--- config.mk ---
export PLATFORM = asap7
export DESIGN_NAME = id_exe_pipe_reg
export DESIGN_NICKNAME = d
export VERILOG_FILES = /design/src/rtl/arm_pkg.sv /design/src/rtl/id_exe_pipe_reg_field.sv /design/src/rtl/id_exe_pipe_reg.sv
export SDC_FILE = /design/constraint.sdc
export NUM_CORES = 1
export LEC_CHECK = 0
export BUFFER_PORTS_ARGS = -buffer_cell BUFx4_ASAP7_75t_R
export CORE_ASPECT_RATIO = 1.75
export CORE_MARGIN = 1.5
export CORE_UTILIZATION = 55
export CORNER = WC
export DETAILED_ROUTE_END_ITERATION = 8
export PLACE_DENSITY_LB_ADDON = 0.12
export SLEW_MARGIN = 20
export SYNTH_ARGS = -nofsm -noshare
export SYNTH_HDL_FRONTEND = slang
export SYNTH_SLANG_ARGS = --single-unit
export TNS_END_PERCENT = 100
--- constraint.sdc ---
# times in ps, capacitances in fF
create_clock -name clk -period 635 [get_ports clk]
set_clock_uncertainty 10 [all_clocks]
set_input_delay 127 -clock clk [delete_from_list [all_inputs] [get_ports clk]]
set_output_delay 127 -clock clk [all_outputs]
set_load 5 [all_outputs]
--- src/rtl/arm_pkg.sv ---
// Shared ARM core definitions: ALU command encodings, NZCV bit positions, field widths.
package arm_pkg;

  localparam int unsigned REG_IDX_W  = 4;
  localparam int unsigned SHIFT_OP_W = 12;
  localparam int unsigned IMM24_W    = 24;
  localparam int unsigned EXE_CMD_W  = 4;
  localparam int unsigned SR_W       = 4;

  localparam logic [EXE_CMD_W-1:0] EXE_CMD_MOV = 4'b0001;
  localparam logic [EXE_CMD_W-1:0] EXE_CMD_MVN = 4'b1001;
  localparam logic [EXE_CMD_W-1:0] EXE_CMD_ADD = 4'b0010;
  localparam logic [EXE_CMD_W-1:0] EXE_CMD_ADC = 4'b0011;
  localparam logic [EXE_CMD_W-1:0] EXE_CMD_SUB = 4'b0100;
  localparam logic [EXE_CMD_W-1:0] EXE_CMD_SBC = 4'b0101;
  localparam logic [EXE_CMD_W-1:0] EXE_CMD_AND = 4'b0110;
  localparam logic [EXE_CMD_W-1:0] EXE_CMD_ORR = 4'b0111;
  localparam logic [EXE_CMD_W-1:0] EXE_CMD_EOR = 4'b1000;

  localparam int unsigned SR_N = 3;
  localparam int unsigned SR_Z = 2;
  localparam int unsigned SR_C = 1;
  localparam int unsigned SR_V = 0;

endpackage

--- src/rtl/id_exe_pipe_reg_field.sv ---
// One pipeline field: reset and flush clear it, freeze (en low) holds it.
module pipe_field_reg #(
  parameter int unsigned WIDTH = 1
) (
  input  logic             clk,
  input  logic             rst,
  input  logic             clr,
  input  logic             en,
  input  logic [WIDTH-1:0] d,
  output logic [WIDTH-1:0] q
);

  always_ff @(posedge clk) begin
    if (rst || clr) q <= '0;
    else if (en)    q <= d;
  end

endmodule

--- src/rtl/id_exe_pipe_reg.sv ---
// ID/EXE pipeline register: condition-failed instructions become bubbles; honours flush and freeze.
module id_exe_pipe_reg
  import arm_pkg::*;
#(
  parameter int unsigned DATA_W = 32,
  parameter int unsigned CNT_W  = 16
) (
  input  logic                  clk,
  input  logic                  rst,
  input  logic                  flush,
  input  logic                  freeze,
  input  logic                  cond_pass,
  input  logic                  id_valid,
  input  logic                  wb_en_in,
  input  logic                  mem_r_en_in,
  input  logic                  mem_w_en_in,
  input  logic                  b_in,
  input  logic                  s_in,
  input  logic [EXE_CMD_W-1:0]  exe_cmd_in,
  input  logic                  imm_in,
  input  logic [DATA_W-1:0]     pc_in,
  input  logic [DATA_W-1:0]     val_rn_in,
  input  logic [DATA_W-1:0]     val_rm_in,
  input  logic [SHIFT_OP_W-1:0] shift_operand_in,
  input  logic [IMM24_W-1:0]    signed_imm24_in,
  input  logic [REG_IDX_W-1:0]  dest_in,
  input  logic [REG_IDX_W-1:0]  src1_in,
  input  logic [REG_IDX_W-1:0]  src2_in,
  input  logic [SR_W-1:0]       sr_in,
  output logic                  wb_en_out,
  output logic                  mem_r_en_out,
  output logic                  mem_w_en_out,
  output logic                  b_out,
  output logic                  s_out,
  output logic [EXE_CMD_W-1:0]  exe_cmd_out,
  output logic                  imm_out,
  output logic [DATA_W-1:0]     pc_out,
  output logic [DATA_W-1:0]     val_rn_out,
  output logic [DATA_W-1:0]     val_rm_out,
  output logic [SHIFT_OP_W-1:0] shift_operand_out,
  output logic [IMM24_W-1:0]    signed_imm24_out,
  output logic [REG_IDX_W-1:0]  dest_out,
  output logic [REG_IDX_W-1:0]  src1_out,
  output logic [REG_IDX_W-1:0]  src2_out,
  output logic [SR_W-1:0]       sr_out,
  output logic                  valid_out,
  output logic                  carry_out,
  output logic [CNT_W-1:0]      squash_cnt,
  output logic [CNT_W-1:0]      issue_cnt
);

  logic live;
  logic load;
  logic squash;

  assign live   = id_valid & cond_pass;
  assign squash = id_valid & ~cond_pass;
  assign load   = ~flush & ~freeze;

  pipe_field_reg #(.WIDTH(DATA_W)) u_pc (
    .clk(clk), .rst(rst), .clr(flush), .en(~freeze), .d(pc_in), .q(pc_out));
  pipe_field_reg #(.WIDTH(DATA_W)) u_val_rn (
    .clk(clk), .rst(rst), .clr(flush), .en(~freeze), .d(val_rn_in), .q(val_rn_out));
  pipe_field_reg #(.WIDTH(DATA_W)) u_val_rm (
    .clk(clk), .rst(rst), .clr(flush), .en(~freeze), .d(val_rm_in), .q(val_rm_out));
  pipe_field_reg #(.WIDTH(SHIFT_OP_W)) u_shift_operand (
    .clk(clk), .rst(rst), .clr(flush), .en(~freeze), .d(shift_operand_in),
    .q(shift_operand_out));
  pipe_field_reg #(.WIDTH(IMM24_W)) u_signed_imm24 (
    .clk(clk), .rst(rst), .clr(flush), .en(~freeze), .d(signed_imm24_in),
    .q(signed_imm24_out));
  pipe_field_reg #(.WIDTH(REG_IDX_W)) u_dest (
    .clk(clk), .rst(rst), .clr(flush), .en(~freeze), .d(dest_in), .q(dest_out));
  pipe_field_reg #(.WIDTH(REG_IDX_W)) u_src1 (
    .clk(clk), .rst(rst), .clr(flush), .en(~freeze), .d(src1_in), .q(src1_out));
  pipe_field_reg #(.WIDTH(REG_IDX_W)) u_src2 (
    .clk(clk), .rst(rst), .clr(flush), .en(~freeze), .d(src2_in), .q(src2_out));
  pipe_field_reg #(.WIDTH(SR_W)) u_sr (
    .clk(clk), .rst(rst), .clr(flush), .en(~freeze), .d(sr_in), .q(sr_out));

  // Control bits are masked by liveness so a failed condition loads as a bubble.
  always_ff @(posedge clk) begin
    if (rst || flush) begin
      wb_en_out    <= 1'b0;
      mem_r_en_out <= 1'b0;
      mem_w_en_out <= 1'b0;
      b_out        <= 1'b0;
      s_out        <= 1'b0;
      exe_cmd_out  <= '0;
      imm_out      <= 1'b0;
      valid_out    <= 1'b0;
      carry_out    <= 1'b0;
    end else if (!freeze) begin
      wb_en_out    <= wb_en_in & live;
      mem_r_en_out <= mem_r_en_in & live;
      mem_w_en_out <= mem_w_en_in & live;
      b_out        <= b_in & live;
      s_out        <= s_in & live;
      exe_cmd_out  <= exe_cmd_in;
      imm_out      <= imm_in;
      valid_out    <= live;
      carry_out    <= sr_in[SR_C];
    end
  end

  always_ff @(posedge clk) begin
    if (rst) begin
      issue_cnt  <= '0;
      squash_cnt <= '0;
    end else if (load) begin
      if (live)   issue_cnt  <= issue_cnt + 1'b1;
      if (squash) squash_cnt <= squash_cnt + 1'b1;
    end
  end

endmodule

## Word-level counts from Yosys, hierarchy flattened

Index checks and enable logic that the tools add are counted.
Widths: inputs -> output; s select.

- Bits in registers: 192
- Output and inout port bits: 192
- Word-level logic and storage cells: 36

- $add $sub $neg: 2
- Bitwise operators: 11
- Reductions and logical operators: 3

Operators by type and width:

| kind | number |
|---|---|
| $add 16x1->16 const B | 2 |
| $and 1x1->1 | 8 |
| $reduce_and 2->1 | 2 |
| $not 1->1 | 3 |
| $logic_or 1x1->1 | 1 |

## Depth between registers and ports, before layout

Gate-level depths: netlist of the first run.

- Depth after elaboration: 3
- Depth in mapped cells: 8

## Modules after synthesis

Synthesis of the first run repeated with hierarchy kept, for this count alone.

- Cell total of the unflattened synthesis: 1082
- Area total of the unflattened synthesis: 134.734 sq um

Modules (own cells, without submodules):

| module | times used | cells each | area each (sq um) | sequential area each (sq um) |
|---|---|---|---|---|
| pipe_field_reg at u_pc ... | 3 | 171 | 21.680 | 9.331 |
| id_exe_pipe_reg | 1 | 289 | 35.356 | 12.830 |
| pipe_field_reg at u_signed_imm24 | 1 | 128 | 15.790 | 6.998 |
| pipe_field_reg at u_dest ... | 4 | 22 | 2.683 | 1.166 |
| pipe_field_reg at u_shift_operand | 1 | 64 | 7.815 | 3.499 |

## Worst setup path before layout of the first run

No wires, ideal clock.

- Path type: in2reg
- From: input port cond_pass
- To: register squash_cnt[9]
- Data arrival time: 433.6 ps
- Required time: 597.4 ps
- Path slack: 163.8 ps
- Cell stages on the path: 6
- Path through: BUFx6f -> OR4x1 -> OR4x1 -> OR5x1 -> XNOR2x1 -> AND2x4

- Word-level cells in the longest chain between the ends: 3

Ends and longest elaborated chain:

| item | line | source |
|---|---|---|
| start: declaration | id_exe_pipe_reg.sv:12 | `input logic cond_pass,` |
| $not 1->1 | id_exe_pipe_reg.sv:57 | `assign squash = id_valid & ~cond_pass;` |
| $and 1x1->1 | id_exe_pipe_reg.sv:57 |  |
| $reduce_and 2->1 (no line) | n/a |  |
| end signal: assignment | id_exe_pipe_reg.sv:112 | `if (squash) squash_cnt <= squash_cnt + 1'b1;` |
| end: declaration | id_exe_pipe_reg.sv:48 | `output logic [CNT_W-1:0] squash_cnt,` |

Every way passes these cells.
A chain may end at the register's enable or synchronous reset.

## Worst setup path after layout of the first run

- From: register issue_cnt[12]
- To: output port issue_cnt[12]

RTL lines:

| item | line | source |
|---|---|---|
| start: declaration | id_exe_pipe_reg.sv:49 | `output logic [CNT_W-1:0] issue_cnt` |
| start signal: assignment | id_exe_pipe_reg.sv:111 | `if (live) issue_cnt <= issue_cnt + 1'b1;` |

No word-level cell between the ends.

==> flow_metrics.py, run 1 <==
metrics = {
    "status": {
        "outcome": "complete, no violations",
    },
    "floorplanning": {
        "num_rows": 73,
        "die_h_um": 22.93,
        "core_region_area_um2": 223.5,
        "die-area_um2": 330.0,
        "ioPinCount": 356,
        "start_util_pct": 55.86,
        "die_w_um": 14.39,
    },
    "power_and_ir_drop": {
        "switching_power_uw": 146.1,
        "p_seq_share_pct": 45.4,
        "switching_share_pct": 22.47,
        "combPwrFrac_pct": 15.5,
        "cellPowerDensity_nw_per_um2": 4144,
        "static-leakage-power_nw": 2423,
        "clockPowerShare_pct": 39.1,
        "ir_worst_vdd_v": 0.001782,
        "internal-power_uw": 501.7,
    },
    "clock_network": {
        "cts_sinks": 191,
        "cts-resized-gates": 0,
        "htree_levels": 4,
        "cts_tree": "built",
        "cts_max_path_buffers": 2,
        "clk_latency_ps": 128,
        "postCtsSetupRepairBufs": 0,
        "postCtsHoldBufs": 0,
        "clkSlewWorstSetupHoldPaths_ps": 25,
        "cts_buffers": 17,
        "clockRootBuffer": "BUFx4",
    },
    "grt": {
        "grt_pass1_vias": 8151,
        "overflow": 0,
        "grt_max_degree": 79,
        "grt_usage_pct": 10.74,
        "grt_pass1_wl_um": 4473,
    },
    "synth": {
        "syn_inst": 1034,
        "ys_ff_latch": 191,
        "synth_nets": 1198,
        "synth_seq_area_share_pct": 44.61,
        "avgSynthCellArea_um2": 0.1208,
        "synth.distinct_cells": 26,
        "synth_warnings": 1,
        "synth.cell_area_um2": 124.9,
    },
    "detailed_routing": {
        "drc_errors": 0,
        "ant_nets": 0,
        "drt_wl_total_um": 2937,
        "vias_per_cell": 6.408,
        "post_drt_wl_per_cell_um": 2.155,
        "m3_length_um": 1247,
        "drtIter0Drc": 199,
        "wl_m4_um": 435,
        "drt_first_pass_iters": 4,
        "num_vias": 8734,
        "m2_length_um": 990,
    },
    "timing": {
        "setup_slack_ps": 175.1,
        "max_freq_mhz": 2175,
        "rsz0062_at_grt": "no",
        "worst_pin_slew_ps": 200.6,
        "finalCriticalPeriod_ps": 459.9,
        "fin_crit_sh_pct": 72.42,
        "report.final.slew_viol_count": 0,
        "finalHoldViolCount": 0,
        "tns_ps": 0,
        "setup_viol": 0,
        "maxSlewHeadroom_pct": 37.31,
    },
    "critical_path": {
        "worst-endpoint-required_ps": 498,
        "setup.worst_path.start_class": "register",
        "end_kind": "output port",
        "path_max_fanout": 7,
        "critPathKind": "reg -> out",
        "arrival_ps": 323,
    },
    "layout": {
        "fill_cells": 1141,
        "final_nets": 1368,
        "utilization_pct": 70.21,
        "area.sequential_um2": 55.70,
        "drive_gt1_share_pct": 61.63,
        "areaGrowthSynthToFinish_pct": 25.68,
        "stdcell_count": 1363,
        "multi_input_area_um2": 44.79,
        "num_antenna_cells": 0,
        "design_area_um2": 156.9,
    },
    "placement": {
        "port_buffers": 355,
        "placed_area_um2": 150.7,
        "pre_cts_slack_ps": 122.3,
        "place_hpwl_um": 2223,
        "gp_congestion": 0.5621,
        "dp.cells": 1331,
    },
    "worst_hold_path": {
        "hold_class": "in -> reg",
    },
    "job": {
        "drv_cap": 0,
    },
}
## final cells by class
class                   count  area share [%]
clock inverters             3          0.1394
clock buffers              29           3.837
inverters                 195           5.472
multi-input cells         433           28.54
well taps                 146           2.713
repair buffers            366           23.80
flip-flops and latches    191           35.49
## metal layers
metal  track usage [%]  part of all wire, %  vias to the layer above
M7                   0                    0                        -
M6                   0                    0                        0
M5               6.743                  9.0                        2
M4               7.373                   15                      196
M3               18.67                   42                      644
M2               20.93                   34                     4435
M1                   -                    -                     3457
## path summary, 6_finish.rpt
check | start | end | slack, ps | cells after the start
worst max-delay path | issue_cnt[12] | issue_cnt[12] | 175 | 2
worst min-delay path | rst | squash_cnt[12] | 16 | 2
worst max register to register | squash_cnt[0] | squash_cnt[9] | 194 | 5
worst min register to register | squash_cnt[12] | squash_cnt[12] | 89 | 1
## synthesized netlist by cell type
master	instances	area share (%)
XNOR2x2	12	1.5
AND2x2	20	1.4
AO31x2	1	0.19
AO22x1	5	0.53
OR3x1	22	1.5
OAI21x1	8	0.75
OR4x1	11	0.90
NAND2x1	6	0.42
INVx1	194	6.8
OA211x2	156	15
XNOR2x1	3	0.42
AND4x1	1	0.082
BUFx2	212	12
BUFx6f	2	0.23
OR5x1	7	0.65
AND3x2	2	0.16
DFFHQNx1	191	45
OR2x2	158	11
AOI211x1	1	0.14
NOR2x1	5	0.35
AO21x1	2	0.14
NOR3x1	1	0.13
AND2x4	1	0.12
INVx2	1	0.047
BUFx3	1	0.070
AND3x1	11	0.77
## stage by stage
step                hold slack, ps  total power [mW]
finish                       16.47            0.6502
global route                 5.793            0.6670
CTS                          11.82            0.6544
detailed placement           87.86            0.4057
global placement             93.54            0.4055
floorplan                    80.35            0.3728
## power by group through the flow
| stage | clock, mW | sequential [mW] | combinational (mW) |
|---|---|---|---|
| after global placement | 0 | 0.304 | 0.101 |
| after CTS | 0.258 | 0.295 | 0.102 |
| after global routing | 0.267 | 0.295 | 0.105 |
| final | 0.254 | 0.295 | 0.101 |
| after detailed placement | 0 | 0.304 | 0.101 |
| after floorplan | 0 | 0.304 | 0.0686 |
## logic make-up (layout without fill, tap and decap cells)
group | count (synthesis) | count (layout) | synth area share (%)
compound gates | 173 | 173 | 16.31
simple gates | 245 | 245 | 17.60
flops | 191 | 191 | 44.61
buf+inv | 410 | 593 | 19.52
xor+xnor | 15 | 15 | 1.962
## sequential cells by signal (all words and copies together), names as in the netlist
register	flops
u_src1.q	4
mem_r_en_out	1
u_pc.q	32
b_out	1
wb_en_out	1
squash_cnt	16
u_src2.q	4
u_val_rm.q	32
valid_out	1
mem_w_en_out	1
u_val_rn.q	32
u_dest.q	4
s_out	1
issue_cnt	16
u_sr.q	4
imm_out	1
u_shift_operand.q	12
u_signed_imm24.q	24
exe_cmd_out	4
## cell usage in the layout, fill, tap and decap left out, types with 3 or more instances in the layout
master	Yosys	final
BUFx4	0	355
INVx1	194	193
DFFHQNx1	191	191
OR2x2	158	158
OA211x2	156	156
BUFx10	0	23
OR3x1	22	22
AND2x2	20	20
XNOR2x2	12	12
OR4x1	11	11
AND3x1	11	11
OAI21x1	8	8
OR5x1	7	7
NAND2x1	6	6
BUFx2	212	6
NOR2x1	5	5
AO22x1	5	5
XNOR2x1	3	3
INVx3	0	3
BUFx4f	0	3
BUFx5	0	3
BUFx6f	2	3
## worst max-delay path: stages, from the launching register on
cell      delay [ps]
DFFHQNx1         118
INVx1             24
BUFx4             51
Note: power is estimated with default switching activity, not from simulation.
==> inputs of run 2 (changes only) <==
--- a/config.mk
+++ b/config.mk
@@ -5,10 +5,11 @@
 export SDC_FILE = /design/constraint.sdc
 export NUM_CORES = 1
 export LEC_CHECK = 0
+export ABC_AREA = 1
 export BUFFER_PORTS_ARGS = -buffer_cell BUFx4_ASAP7_75t_R
 export CORE_ASPECT_RATIO = 1.75
 export CORE_MARGIN = 1.5
-export CORE_UTILIZATION = 55
+export CORE_UTILIZATION = 46
 export CORNER = WC
 export DETAILED_ROUTE_END_ITERATION = 8
 export PLACE_DENSITY_LB_ADDON = 0.12
==> constraint.sdc (replaced) <==
# times in ps, capacitances in fF
create_clock -name clk -period 400 [get_ports clk]
set_clock_uncertainty 10 [all_clocks]
set_input_delay 80 -clock clk [delete_from_list [all_inputs] [get_ports clk]]
set_output_delay 80 -clock clk [all_outputs]
set_load 5 [all_outputs]
==> run 2 against run 1 <==
  * Die area increased by 12%
  * First-iteration DRC count decreased by 20%
  * Via count increased by 5.6%
  * Sequential power increased by 59%
  * Routed wire length increased by 11%
  * Largest cell class unchanged
  * Core utilization decreased by 5.5 points
  * Power increased by 57%
  * Cell area increased by 5.5%
  * Flip-flop and latch count unchanged
  * Non-clock buffer count increased by 39
  * Critical path type unchanged
  * Combinational power increased by 68%
  * Hold slack got worse by 5.7 ps
==> flow_metrics.py, run 2 <==
metrics = {
    "clock_network": {
        "clk_latency_ps": 129,
        "cts_sinks": 191,
        "cts_max_path_buffers": 2,
        "clockRootBuffer": "BUFx4",
        "clkSlewWorstSetupHoldPaths_ps": 25,
        "cts_tree": "built",
        "htree_levels": 4,
        "cts_buffers": 17,
    },
    "critical_path": {
        "critPathKind": "reg -> out",
        "r2r-end": "issue_cnt[9]",
        "cp-endpoint": "issue_cnt[8]",
        "worst-endpoint-required_ps": 310,
        "arrival_ps": 296,
        "reg2reg_from": "issue_cnt[0]",
        "path_max_fanout": 3,
        "end_kind": "output port",
        "crit_start": "issue_cnt[8]",
        "setup.worst_path.start_class": "register",
        "reg2reg_slack_ps": 18,
        "rr_worst_depth": 7,
    },
    "layout": {
        "reg.largest.list": "u_pc.q x32, u_val_rm.q x32, u_val_rn.q x32",
        "final_cell_mix": "BUFx4, OA21x2, DFFHQNx1, INVx1, NOR2x1",
        "areaGrowthSynthToFinish_pct": 38.94,
        "fill_cells": 1447,
        "drive_gt1_share_pct": 60.44,
        "final_nets": 1469,
        "num_antenna_cells": 0,
        "layout_commonest_cell": "BUFx4",
    },
    "power_and_ir_drop": {
        "internal-power_uw": 779.2,
        "combPwrFrac_pct": 16.7,
        "power.total_mw": 1.019,
        "ir_worst_vdd_v": 0.003047,
        "cellPowerDensity_nw_per_um2": 6151,
        "switching_share_pct": 23.26,
        "clockPowerShare_pct": 37.4,
        "p_seq_share_pct": 45.9,
        "static-leakage-power_nw": 2574,
        "switching_power_uw": 237.0,
    },
    "synth": {
        "synth_top_area_share_pct": 46.72,
        "synth.cell_area_um2": 119.2,
        "synth_warnings": 1,
        "ys.flop_type": "DFFHQNx1",
        "ys_ff_latch": 191,
        "netlist_top_cells_count": "OA21x2, INVx1, DFFHQNx1, NOR2x1, BUFx2",
        "synth_nets": 1102,
        "avgSynthCellArea_um2": 0.1271,
        "syn_inst": 938,
        "synth.distinct_cells": 24,
        "synth_most_common_cell": "OA21x2",
        "synthArstFlopShare_pct": 0,
        "synth_seq_area_share_pct": 46.72,
        "ys_top_cells_by_area": "DFFHQNx1, OA21x2, INVx1",
        "synth_top_cell_by_area": "DFFHQNx1",
    },
    "timing": {
        "finalHoldViolCount": 0,
        "report.final.slew_viol_count": 0,
        "setup_slack_ps": 14.26,
        "finalCriticalPeriod_ps": 385.7,
        "worst_pin_slew_ps": 196.1,
        "tns_ps": 0,
        "setup_viol": 0,
        "max_freq_mhz": 2592,
        "fin_crit_sh_pct": 96.43,
        "maxSlewHeadroom_pct": 38.72,
    },
    "grt": {
        "grt_max_degree": 82,
        "grt_pass1_vias": 8742,
        "grt_usage_pct": 10.53,
        "grt_pass1_wl_um": 4809,
        "overflow": 0,
    },
    "placement": {
        "place_hpwl_um": 2533,
        "gp_congestion": 0.5770,
        "pre_cts_slack_ps": 26.59,
        "port_buffers": 355,
    },
    "floorplanning": {
        "die_w_um": 15.17,
        "core_region_area_um2": 255.9,
        "start_util_pct": 46.59,
        "ioPinCount": 356,
        "die_h_um": 24.29,
        "die-area_um2": 368.5,
        "num_rows": 78,
    },
    "detailed_routing": {
        "drt_first_pass_iters": 4,
        "drtIter0Drc": 160,
        "ant_nets": 0,
        "num_vias": 9227,
        "post_drt_wl_per_cell_um": 2.204,
        "drt_wl_total_um": 3247,
        "drc_errors": 0,
        "vias_per_cell": 6.264,
    },
    "job": {
        "drv_cap": 0,
    },
    "worst_hold_path": {
        "hold_class": "in -> reg",
    },
    "status": {
        "outcome": "complete, no violations",
    },
}
## run 2: cell count changes in the layout (fill, tap and decap cells not counted), moves of 11 or more
cell     previous run  this run
BUFx2               6        44
INVx2               1        17
NAND2x1             6        35
NOR2x1              5        46
NOR2x2              0        12
OA211x2           156         1
OA21x2              0       308
OR2x2             158         0
OR3x1              22         1
OR4x1              11         0
XNOR2x2            12         0
## run 2: kinds of logic after synthesis
group	Yosys count	synth area share, %
compound gates	340	29.66
xor+xnor	1	0.1345
buf+inv	263	11.36
flops	191	46.72
simple gates	143	12.12
## run 2: how the worst min path moves through the flow
| stage | start | endpoint | slack, ps | cells past startpoint |
|---|---|---|---|---|
| floorplan | issue_cnt[11] | issue_cnt[11] | 81 | 1 |
| CTS | pc_in[26] | u_pc.q[26] | 5 | 3 |
| detailed placement | issue_cnt[11] | issue_cnt[11] | 87 | 1 |
| finish | val_rm_in[3] | u_val_rm.q[3] | 11 | 3 |
| global route | val_rn_in[4] | u_val_rn.q[4] | 0.02 | 3 |
| global placement | issue_cnt[11] | issue_cnt[11] | 85 | 1 |
## run 2: final cells by class
class,count,area [um^2],share of cell area [%]
sequential,191,55.70,33.63
multi-input combinational,484,49.97,30.17
timing repair buffer,405,40.36,24.37
inverter,206,9.331,5.634
clock buffer,31,5.730,3.460
tap,156,4.549,2.746
## run 2: timing repair
action,4_1_cts,5_1_grt
setup buffers,21,5
endpoints found under the setup margin,23,14
hold endpoints to repair,1,6
hold buffers,1,6
gates resized for setup,7,10
## run 2: metrics by stage
stage / hold WS (ps) / instance area, um^2 / instances / util [%]
global placement: 85.14 / 157.2 / 1409 / 61.45
floorplan: 80.95 / 119.2 / 938 / -
finish: 10.76 / 165.6 / 1473 / 64.73
detailed placement: 87.47 / 157.2 / 1409 / 61.45
CTS: 4.835 / 164.7 / 1462 / 64.36
global route: 0.01660 / 165.6 / 1473 / 64.73
## run 2: critical path: stages, from the launching register on
cell and delay (ps):
DFFHQNx1 92, INVx2 27, BUFx4 49
## run 2: power by group through the flow
stage	sequential, mW	clock [mW]	combinational, mW
after floorplan	0.482	0	0.102
after CTS	0.468	0.386	0.171
after global placement	0.483	0	0.169
final	0.468	0.381	0.170
after detailed placement	0.483	0	0.170
after global routing	0.468	0.400	0.177
## run 2: layer usage
metal | vias up | wire, um | track usage, %
M3 | 583 | 1448 | 20.22
M7 | - | 0 | 0
M5 | 2 | 258 | 5.748
M4 | 174 | 434 | 6.379
M1 | 3675 | - | -
M6 | 2 | 0 | 0
M2 | 4791 | 1106 | 19.80
==> inputs of run 3 (changes only) <==
--- a/config.mk
+++ b/config.mk
@@ -12,7 +12,7 @@
 export CORE_UTILIZATION = 46
 export CORNER = WC
 export DETAILED_ROUTE_END_ITERATION = 8
-export PLACE_DENSITY_LB_ADDON = 0.12
+export PLACE_DENSITY = 0.88
 export SLEW_MARGIN = 20
 export SYNTH_ARGS = -nofsm -noshare
 export SYNTH_HDL_FRONTEND = slang
==> run 3 against run 2 <==
  * First-iteration DRC count increased by 76%
  * Critical path type unchanged
  * Power increased by 1.8%
  * Final cell count increased by 0.48%
==> flow_metrics.py, run 3 (synthesized netlist as in run 2, its figures left out) <==
metrics = {
    "status": {
        "outcome": "complete, no violations",
    },
    "detailed_routing": {
        "drt_first_pass_iters": 4,
        "vias_per_cell": 6.401,
        "drt_wl_total_um": 3305,
        "post_drt_wl_per_cell_um": 2.233,
        "drtIter0Drc": 281,
        "num_vias": 9474,
        "drc_errors": 0,
        "ant_nets": 0,
    },
    "critical_path": {
        "setup.worst_path.start_class": "register",
        "cpPeakStageDelay_ps": 87,
        "crit_slowest_cell": "DFFHQNx1",
        "critPathKind": "reg -> out",
        "path_max_fanout": 4,
        "worst-endpoint-required_ps": 310,
        "path_cells": "INVx2 -> BUFx4",
        "end_kind": "output port",
        "arrival_ps": 295,
    },
    "power_and_ir_drop": {
        "ir_worst_vdd_v": 0.002940,
        "cellPowerDensity_nw_per_um2": 6204,
        "static-leakage-power_nw": 2602,
    },
    "timing": {
        "report.final.slew_viol_count": 0,
        "fin_crit_sh_pct": 96.19,
        "tns_ps": 0,
        "setup_viol": 0,
        "max_freq_mhz": 2599,
        "finalCriticalPeriod_ps": 384.8,
        "worst_pin_slew_ps": 159.5,
        "finalHoldViolCount": 0,
        "maxSlewHeadroom_pct": 50.17,
        "hold_slack_ps": 10.92,
    },
    "layout": {
        "num_antenna_cells": 0,
        "stdcell_count": 1480,
        "reg.largest.list": "u_pc.q x32, u_val_rm.q x32, u_val_rn.q x32",
        "final_cell_mix": "BUFx4, OA21x2, INVx1, DFFHQNx1, NOR2x1",
        "layout_commonest_cell": "BUFx4",
        "final_nets": 1475,
        "drive_gt1_share_pct": 60.50,
        "areaGrowthSynthToFinish_pct": 40.24,
    },
    "clock_network": {
        "clkSlewWorstSetupHoldPaths_ps": 27,
        "cts_buffers": 17,
        "cts_sinks": 191,
        "clk_latency_ps": 128,
        "clockRootBuffer": "BUFx4",
        "cts_max_path_buffers": 2,
        "htree_levels": 4,
        "cts_tree": "built",
    },
    "placement": {
        "dp.cells": 1411,
        "port_buffers": 355,
        "place_hpwl_um": 2585,
        "gp_congestion": 0.5809,
    },
    "floorplanning": {
        "start_util_pct": 46.59,
        "die-area_um2": 368.5,
        "ioPinCount": 356,
        "num_rows": 78,
        "die_w_um": 15.17,
        "die_h_um": 24.29,
        "core_region_area_um2": 255.9,
    },
    "grt": {
        "grt_max_degree": 74,
        "grtUsagem3_pct": 22.43,
        "grt_util_m4_pct": 5.241,
        "grt_usage_pct": 10.79,
        "m2_usage_pct": 19.54,
        "grt_pass1_vias": 9269,
        "overflow": 0,
        "grt_pass1_wl_um": 4972,
        "busiest_layer": "M3",
    },
    "job": {
        "drv_cap": 0,
    },
    "worst_hold_path": {
        "hold_class": "in -> reg",
    },
}
[run 3: timing repair]
item / 4_1_cts / 5_1_grt
setup endpoints to repair: 24 / 16
pin swaps: 0 / 0
hold buffers: 0 / 5
gates resized for setup: 4 / 11
hold endpoints to repair: 0 / 5
setup buffers: 23 / 10
[run 3: metal layers]
| layer | routed length (um) | vias up | share of wire, % |
|---|---|---|---|
| M4 | 420 | 214 | 13 |
| M2 | 1022 | 4935 | 31 |
| M1 | - | 3688 | - |
| M5 | 276 | 2 | 8.4 |
| M6 | 0 | 2 | 0 |
| M3 | 1585 | 633 | 48 |
| M7 | 0 | - | 0 |
[run 3: final timing paths]
path / start / end / slack [ps] / cells past startpoint
hold reg to reg: issue_cnt[3] / issue_cnt[3] / 89 / 1
hold / removal: pc_in[11] / u_pc.q[11] / 11 / 3
setup reg to reg: issue_cnt[1] / issue_cnt[9] / 25 / 7
setup / recovery: squash_cnt[11] / squash_cnt[11] / 15 / 2
[run 3: through the flow]
stage / setup WS, ps / power (mW) / area (um^2) / utilization, %
CTS: 0.2025 / 1.041 / 165.9 / 64.83
floorplan: 46.91 / 0.5845 / 119.2 / -
global placement: 29.51 / 0.6523 / 157.8 / 61.65
global route: -0.1358 / 1.062 / 167.2 / 65.33
finish: 15.22 / 1.037 / 167.2 / 65.33
detailed placement: 29.00 / 0.6540 / 157.8 / 61.65
[run 3: layout make-up]
class / instances / area [um^2]
clock inverter: 6 / 0.9914
sequential: 191 / 55.70
fill: 1189 / 88.70
inverter: 206 / 9.273
multi-input combinational: 484 / 50.02
tap: 156 / 4.549
timing repair buffer: 411 / 41.17
clock buffer: 26 / 5.468
[run 3: power breakdown]
part | internal [mW] | switching (mW) | total [mW]
registers | 0.463 | 0.00421 | 0.468
clock network | 0.231 | 0.166 | 0.398
logic | 0.0900 | 0.0799 | 0.172
total | 0.784 | 0.250 | 1.04
[run 3: worst max-delay path, delay by kind of cell, from the launching register on]
kind                   cells  cell delay [ps]
buffers and inverters      2               79
flip-flops                 1               87
